**src/rtl/regfile_pkg.sv**
```systemverilog
// regfile_pkg
// Shared constants and helpers for the register file / scoreboard.
//   DEF_DATA_W, DEF_ADDR_W, DEF_NUM_RD : default parameter values
//   sliceLo(idx, width)                : low bit of slice idx in a packed multi-port bus
package regfile_pkg;

  localparam int DEF_DATA_W = 32;
  localparam int DEF_ADDR_W = 5;
  localparam int DEF_NUM_RD = 2;

  function automatic int sliceLo(input int idx, input int width);
    return idx * width;
  endfunction

endpackage

```
**src/rtl/regfile_rd_port.sv**
```systemverilog
// regfile_rd_port
// One combinational read port: data mux plus busy lookup, with optional
// same-cycle write forwarding when REGFILE_BYPASS_EN is defined.
// Ports:
//   rdAddr  in  : register index to read
//   regs    in  : full register array (packed, entry 0 is always zero)
//   busy    in  : full busy vector (bit 0 is always clear)
//   wrEn/wrAddr/wrData in : current write, present only with REGFILE_BYPASS_EN
//   rdData  out : selected register contents
//   rdBusy  out : busy flag of the selected register
module regfile_rd_port
  import regfile_pkg::*;
#(
  parameter int DATA_W = DEF_DATA_W,
  parameter int ADDR_W = DEF_ADDR_W
) (
  input  logic [ADDR_W-1:0]                   rdAddr,
  input  logic [(2**ADDR_W)-1:0][DATA_W-1:0]  regs,
  input  logic [(2**ADDR_W)-1:0]              busy,
`ifdef REGFILE_BYPASS_EN
  input  logic                                wrEn,
  input  logic [ADDR_W-1:0]                   wrAddr,
  input  logic [DATA_W-1:0]                   wrData,
`endif
  output logic [DATA_W-1:0]                   rdData,
  output logic                                rdBusy
);

  always_comb begin
    rdData = regs[rdAddr];
    rdBusy = busy[rdAddr];
`ifdef REGFILE_BYPASS_EN
    // A write landing on this register this cycle both supplies the data
    // and resolves the pending result, so the reader sees it as ready.
    if (wrEn && (wrAddr == rdAddr) && (rdAddr != '0)) begin
      rdData = wrData;
      rdBusy = 1'b0;
    end
`endif
  end

endmodule

```
**src/rtl/regfile_scoreboard.sv**
```systemverilog
// regfile_scoreboard
// Register file with combinational multi-port reads and a per-register busy
// (pending-result) scoreboard. Register 0 is hard zero and never busy.
// Optional feature macro: REGFILE_BYPASS_EN (write-to-read forwarding).
// Ports:
//   clk, rst_n        : clock, asynchronous active-low reset
//   rd_addr/rd_data   : NUM_RD packed read ports (port i at slice i)
//   rd_busy           : busy flag of each read port's register
//   wr_en/wr_addr/wr_data : write port, clears busy of the target
//   rsv_en/rsv_addr   : reservation request, sets busy of the target
//   rsv_ok            : reservation accepted this cycle (combinational)
//   busy_cnt          : registered count of busy registers
module regfile_scoreboard
  import regfile_pkg::*;
#(
  parameter int DATA_W = DEF_DATA_W,
  parameter int ADDR_W = DEF_ADDR_W,
  parameter int NUM_RD = DEF_NUM_RD
) (
  input  logic                     clk,
  input  logic                     rst_n,
  input  logic [NUM_RD*ADDR_W-1:0] rd_addr,
  output logic [NUM_RD*DATA_W-1:0] rd_data,
  output logic [NUM_RD-1:0]        rd_busy,
  input  logic                     wr_en,
  input  logic [ADDR_W-1:0]        wr_addr,
  input  logic [DATA_W-1:0]        wr_data,
  input  logic                     rsv_en,
  input  logic [ADDR_W-1:0]        rsv_addr,
  output logic                     rsv_ok,
  output logic [ADDR_W:0]          busy_cnt
);

  localparam int DEPTH = 2**ADDR_W;

  logic [DEPTH-1:0][DATA_W-1:0] regs;
  logic [DEPTH-1:0]             busy;
  logic [DEPTH-1:0]             busyNext;
  logic [ADDR_W:0]              busyCnt;
  logic                         wrHit;
  logic                         rsvHit;
  logic                         cntInc;
  logic                         cntDec;

  assign wrHit = wr_en && (wr_addr != '0);

  // A busy register may be re-reserved only when the write retiring it
  // arrives in the same cycle.
  assign rsv_ok = rsv_en && ((rsv_addr == '0) || !busy[rsv_addr] ||
                             (wr_en && (wr_addr == rsv_addr)));
  assign rsvHit = rsv_ok && (rsv_addr != '0);

  // Count only real transitions of busy[]: a reservation re-arming a
  // register that is being retired leaves the population unchanged.
  assign cntInc = rsvHit && !busy[rsv_addr];
  assign cntDec = wrHit && busy[wr_addr] && !(rsvHit && (rsv_addr == wr_addr));

  always_comb begin
    busyNext = busy;
    if (wrHit)  busyNext[wr_addr]  = 1'b0;
    if (rsvHit) busyNext[rsv_addr] = 1'b1;
  end

  // State update stage: register contents, busy vector, busy population.
  always_ff @(posedge clk or negedge rst_n) begin
    if (!rst_n) begin
      regs    <= '0;
      busy    <= '0;
      busyCnt <= '0;
    end else begin
      if (wrHit) regs[wr_addr] <= wr_data;
      busy    <= busyNext;
      busyCnt <= busyCnt + {{ADDR_W{1'b0}}, cntInc} - {{ADDR_W{1'b0}}, cntDec};
    end
  end

  assign busy_cnt = busyCnt;

`ifdef REGFILE_BYPASS_EN
  // No forwarding while held in reset, so reads stay at zero.
  logic wrFwd;
  assign wrFwd = wr_en && rst_n;
`endif

  for (genvar i = 0; i < NUM_RD; i++) begin : gRd
    regfile_rd_port #(
      .DATA_W(DATA_W),
      .ADDR_W(ADDR_W)
    ) uRdPort (
      .rdAddr (rd_addr[sliceLo(i, ADDR_W) +: ADDR_W]),
      .regs   (regs),
      .busy   (busy),
`ifdef REGFILE_BYPASS_EN
      .wrEn   (wrFwd),
      .wrAddr (wr_addr),
      .wrData (wr_data),
`endif
      .rdData (rd_data[sliceLo(i, DATA_W) +: DATA_W]),
      .rdBusy (rd_busy[i])
    );
  end

endmodule

```
**config.mk**
```make
export PLATFORM = asap7
export DESIGN_NAME = regfile_scoreboard
export DESIGN_NICKNAME = d
export VERILOG_FILES = /design/src/rtl/regfile_pkg.sv /design/src/rtl/regfile_rd_port.sv /design/src/rtl/regfile_scoreboard.sv
export SDC_FILE = /design/constraint.sdc
export NUM_CORES = 2
export LEC_CHECK = 0
export BUFFER_PORTS_ARGS = -buffer_cell BUFx2_ASAP7_75t_R
export CORE_UTILIZATION = 38
export CORNER = WC
export DETAILED_ROUTE_END_ITERATION = 8
export GPL_TIMING_DRIVEN = 0
export PLACE_DENSITY = 0.54
export RECOVER_POWER = 25
export SLEW_MARGIN = 30
export SYNTH_ARGS = -nofsm -noshare
export SYNTH_HDL_FRONTEND = slang
export SYNTH_HIERARCHICAL = 1
export SYNTH_MINIMUM_KEEP_SIZE = 0
export SYNTH_SLANG_ARGS = --single-unit
```
**constraint.sdc**
```tcl
# times in ps, capacitances in fF
create_clock -name clk -period 1270 [get_ports clk]
set_input_delay 63.5 -clock clk [delete_from_list [all_inputs] [get_ports clk]]
set_output_delay 63.5 -clock clk [all_outputs]
set_load 0.5 [all_outputs]
```
* Word level (Yosys, flattened, before mapping)
Cells that the tools add are included.
** Cells by class
- $add $sub $neg :: 2
- Order comparisons :: 6
- Eq/ne operators :: 2
- Muxes and demuxes :: 21
- Bitwise logic cells :: 3
- Reduce and logical (&&, ||, !) cells :: 17
** Operators by type and width (number)
- $bwmux W1024 :: 1
- $bmux W32 S5 :: 2
- $demux W32 S5 :: 1
- $mux W32 :: 5
- $and A32 B32 Y32 :: 1
- $not A32 Y32 :: 1
- $or A32 B32 Y32 :: 1
- $lt A5 B6 Y1 const B :: 4
- $bmux W1 S5 :: 4
- $demux W1 S5 :: 2
- $eq A5 B5 Y1 :: 2
- $ge A5 B1 Y1 const B :: 2
- $logic_and A1 B1 Y1 :: 10
- $reduce_bool A5 Y1 :: 2
- $add A6 B1 Y6 :: 1
- $mux W1 :: 6
- $sub A6 B1 Y6 :: 1
- $logic_not A5 Y1 :: 1
- $logic_not A1 Y1 :: 2
- $logic_or A1 B1 Y1 :: 2
** Word-level totals
- Register bits after elaboration :: 1062
- Bits of input ports :: 56
- Output and inout port bits :: 73
- Word-level logic and storage cells :: 85

* Depth between registers and ports, before layout
- Depth in word-level cells :: 11
- Gate-level depth with buffers :: 16
- Depth with buffers taken out :: 13

* Modules after synthesis
The synthesis kept the hierarchy.
** By module, submodules not included
- regfile_scoreboard :: times used 1, cells each 4617, area an instance 657.981 µm², seq. area each 390.073 µm²
- regfile_rd_port :: times used 2, cells each 1680, area an instance 160.657 µm², seq. area each 0.000 µm²

* Least setup slack after synthesis
No wires, ideal clock.
- Path kind :: register -> register
- Start :: reg busy[6]
- End :: reg busyCnt[4], in the netlist busy_cnt[4]
- Library setup time :: 34.5 ps
- Data arrival time :: 675.6 ps
- Required time :: 1235.5 ps
- Path slack :: 559.9 ps
- Cell stages (with the launch flop) :: 15
- Buffers on the path :: 1
- Period minus slack after synthesis :: 710.1 ps
- Path through :: DFFASRHQNx1 > NAND2x1 > OA211x2 > OR3x1 > OA211x2 > OR4x1 > OA211x2 > BUFx6f > XOR2x2 > NOR2x1 > FAx1 > OR4x1 > INVx1 > AO21x1 > XNOR2x2
** Between the ends
- Cells in the longest elaborated chain, start to end :: 11
- Elaborated cells on any way between the ends :: 16
- Those cells by class :: 2 x add/sub; 4 x mux; 10 x reduce/logical
** Ends and longest elaborated chain
- from (decl) :: RTL line regfile_scoreboard.sv:37 : logic [DEPTH-1:0] busy;
- from (signal assigned) :: RTL line regfile_scoreboard.sv:72 : busy <= busyNext;
- parallel branches: the longest is 10 deep, another holds $add A6 B1 Y6
- $sub A6 B1 Y6 (*) :: RTL line regfile_scoreboard.sv:73 : busyCnt <= busyCnt + {{ADDR_W{1'b0}}, cntInc} - {{ADDR_W{1'b0}}, cntDec};
- to (signal assigned) :: RTL line regfile_scoreboard.sv:73
- to (decl) :: RTL line regfile_scoreboard.sv:39 : logic [ADDR_W:0] busyCnt;
Every way passes the cells marked *. The select of a mux whose other input is x is not followed.
A chain may end at the register's enable or synchronous reset.

==> run_results.csv <==
group,metric,value,unit
finish,syn_to_final_growth,12.13,%
logic_synthesis,synth.avg_cell_area,0.1228,sq um
critical_path,crit_required,1424,ps
power,seq_power_share,37.4,%
clock_tree,cts_sinks,1029,
detailed_routing,drtPass1Iterations,7,
sta,max_freq,1095,MHz
placement,dpl-instance-area,1063,sq um
status,violations,"slew limit",
power,p_sw_share,31.50,%
detailed_routing,num_vias,80860,
job,drv_cap,0,
critical_path,slowest_delay,191,ps
clock_tree,cts_resized,0,
global_route,grt.overflow.total,0,
floorplanning,io_pins,129,
detailed_routing,drt-m2-wl,12810,microns
power,clkPwrFrac,27.7,%
sta,rsz0062_at_grt,"no",
finish,drive_gt1_share,29.24,%
floorplanning,die-area,2784,sq um
global_route,grt_max_degree,51,
global_route,grt_pass1_wl,48940,microns
sta,relSlewSlack,-15.18,%
critical_path,path_class,"in -> async",
min_path,min_path_type,"in -> reg",
status,status,"complete, but fails checks",
detailed_routing,via_per_inst,8.129,
finish,utilization,42.89,%
placement,dp_hpwl,28850,microns
detailed_routing,wl_m4,4925,microns
clock_tree,cts-buffers-inserted,69,
clock_tree,cts-root-buf,"BUFx16f",
critical_path,crit_chain,"BUFx2, BUFx2, BUFx4, BUFx2, BUFx2, BUFx2, BUFx2, BUFx16f, BUFx24, BUFx24",
power,combPwrFrac,34.8,%
detailed_routing,drtIter0Drc,1905,
floorplanning,die_w,52.77,microns
floorplanning,row_count,187,
global_route,grt_usage,15.10,%
finish,antenna_cells,0,
logic_synthesis,yosysWarnings,34,
detailed_routing,wl_per_cell,3.653,microns
detailed_routing,ant_nets,0,
detailed_routing,routed-wl-m3,17470,microns
logic_synthesis,syn_area,979.3,sq um
logic_synthesis,synth-seq-cells,1029,
sta,hold_viol,0,
critical_path,end_kind,"async pin",
logic_synthesis,syn_inst,7977,
critical_path,worst-path-max-fanout,50,
clock_tree,insertion_delay,138,ps
clock_tree,postCtsSetupRepairBufs,0,
clock_tree,clockBufferDepth,3,
sta,setup_tns,0,ps
clock_tree,h-tree-depth,3,
sta,hold_ws,18.98,ps
critical_path,setup.worst_path.start_class,"input pin",
detailed_routing,wirelength,36340,microns
detailed_routing,drc,0,
power,ir_worst_vdd,0.001083,V
sta,setup_viol,0,
power,leakagePower,10370,nW
logic_synthesis,ys_types,38,
sta,worst_pin_slew,368.6,ps
sta,fin_crit,913.2,ps
critical_path,cp.arrival,1067,ps
critical_path,crit_path_frequent_cell,"BUFx2",
power,switching_power,0.0009089,W
placement,gp_congestion,0.6707,
finish,finalInstanceArea,1098,sq um
sta,drv_slew,427,
placement,port_buffers,126,
critical_path,slowest_stage,"BUFx2",
global_route,first_global_vias,68310,
floorplanning,initial_core_util,38.25,%
floorplanning,core_area,2560,sq um
clock_tree,cts_tree,"done",
logic_synthesis,ys_seq_area_share,39.83,%
clock_tree,hold_buffers,40,
power,power.internal,0.001967,W
sta,finalClockSkew,14.08,ps
floorplanning,die_height,52.77,microns
power,powerDensity,2628,nW/um^2
clock_tree,clk_pin_slew_worst_paths,20,ps
sta,fin_crit_sh,71.90,%
finish,nets,9388,
[worst paths after layout]
kind	depth (start not counted)	end	slack [ps]	from
max in group clk	14	busy_cnt[4]$_DFF_PN0_	492	busy[4]$_DFF_PN0_
worst min-delay path	4	busy[4]$_DFF_PN0_	19	rsv_en
min in group asynchronous	4	regs[553]$_DFFE_PN0P_	21	rst_n
worst max register to register	14	busy_cnt[4]$_DFF_PN0_	492	busy[4]$_DFF_PN0_
worst min register to register	1	busy[2]$_DFF_PN0_	84	busy[2]$_DFF_PN0_
worst max-delay path	10	busy_cnt[1]$_DFF_PN0_	357	rst_n
[final cells by class]
class	count	area (sq um)
clock buffer	103	35.43
sequential	1029	390.1
fill	13780	1462
tap	563	16.42
timing repair buffer	190	16.81
multi-input combinational	5188	491.0
tie	1095	47.90
inverter	1050	45.96
buffer	708	52.02
clock inverter	21	2.493
[layout by cell type, fill, tap and decap left out, types with 5 or more instances in the layout]
cell type	synthesis	routed
AO21x1	2319	2319
AND2x2	1078	1078
INVx1	1048	1048
DFFASRHQNx1	1029	1029
TIEHIx1	1	1029
NOR2x1	942	942
BUFx2	685	876
OA22x2	528	528
AND3x1	93	93
BUFx24	0	70
TIELOx1	1	66
AND4x2	66	66
OAI22x1	30	30
NAND2x1	29	29
OA211x2	21	21
OR3x1	20	20
BUFx3	20	20
BUFx16f	0	12
BUFx10	0	11
OR2x2	10	10
AND4x1	10	10
OR4x1	9	9
BUFx8	0	9
OA21x2	8	8
INVx4	0	6
INVx3	0	6
XNOR2x2	5	5
INVx5	0	5
[cell families (layout without fill, tap and decap cells)]
logic type                 after synthesis  count (layout)  synth area share (%)
AOI/OAI and AO/OA                     2916            2916                 29.51
and+or+nand+nor                       2262            2262                 20.45
buffers and inverters                 1758            2072                 10.02
DFF                                   1029            1029                 39.83
xor gates and xnor gates                 9               9                0.1504
other                                    2            1095              0.008933
adders and majority gates                1               1               0.02084
[sequential cells by signal, summed over array words and instances, names as in the netlist]
signal    count
busy         31
busy_cnt      6
regs        992
[critical path, delay by kind of cell]
family                 cells  cell delay [ps]
buffers and inverters     10              888
[synth_stat cells]
cell type / n / area share (%)
OA21x2: 8 / 0.083
TIELOx1: 1 / 0.0045
AOI211x1: 1 / 0.018
OR4x1: 9 / 0.094
AND5x1: 2 / 0.024
BUFx4f: 1 / 0.012
BUFx6f: 1 / 0.015
FAx1: 1 / 0.021
AND3x1: 93 / 0.83
BUFx12f: 1 / 0.027
AND2x2: 1078 / 9.6
OAI22x1: 30 / 0.45
OA22x2: 528 / 7.9
OR5x1: 2 / 0.024
BUFx2: 685 / 5.1
AO32x1: 2 / 0.024
OR3x1: 20 / 0.18
AO221x1: 2 / 0.030
AO31x2: 1 / 0.024
NOR2x1: 942 / 8.4
AO22x1: 2 / 0.027
XNOR2x2: 5 / 0.082
BUFx3: 20 / 0.18
NAND3x1: 1 / 0.016
TIEHIx1: 1 / 0.0045
AND4x1: 10 / 0.10
OA31x2: 1 / 0.022
XOR2x2: 2 / 0.033
INVx1: 1048 / 4.7
OR2x2: 10 / 0.089
OA211x2: 21 / 0.25
INVx2: 2 / 0.012
DFFASRHQNx1: 1029 / 40
AO21x1: 2319 / 21
OAI21x1: 1 / 0.012
XNOR2x1: 2 / 0.036
NAND2x1: 29 / 0.26
AND4x2: 66 / 0.79
[layer usage]
layer	part of all wire, %	global-route usage [%]
M6	0.27	0.2103
M3	48	30.92
M2	35	34.25
M5	2.8	2.778
M7	0	0
M4	14	5.755
[through the flow]
stage | instances | total power (W) | setup slack (ps)
2_1_floorplan | 9070 | 0.001888 | 559.9
3_3_place_gp | 9759 | 0.002101 | -2554
3_5_place_dp | 9783 | 0.002077 | 464.9
4_1_cts | 9947 | 0.002877 | 498.9
5_1_grt | 9947 | 0.002964 | 307.7
6_report | 9947 | 0.002886 | 356.8
[power by group through the flow]
stage / clock network (W) / registers (W) / logic [W]
floorplan: 0 / 0.00107 / 0.000818
global placement: 0 / 0.00113 / 0.000972
detailed placement: 0 / 0.00109 / 0.000990
CTS: 0.000803 / 0.00108 / 0.000997
global route: 0.000828 / 0.00109 / 0.00105
finish: 0.000801 / 0.00108 / 0.00101
(Power assumes the default switching activity.)
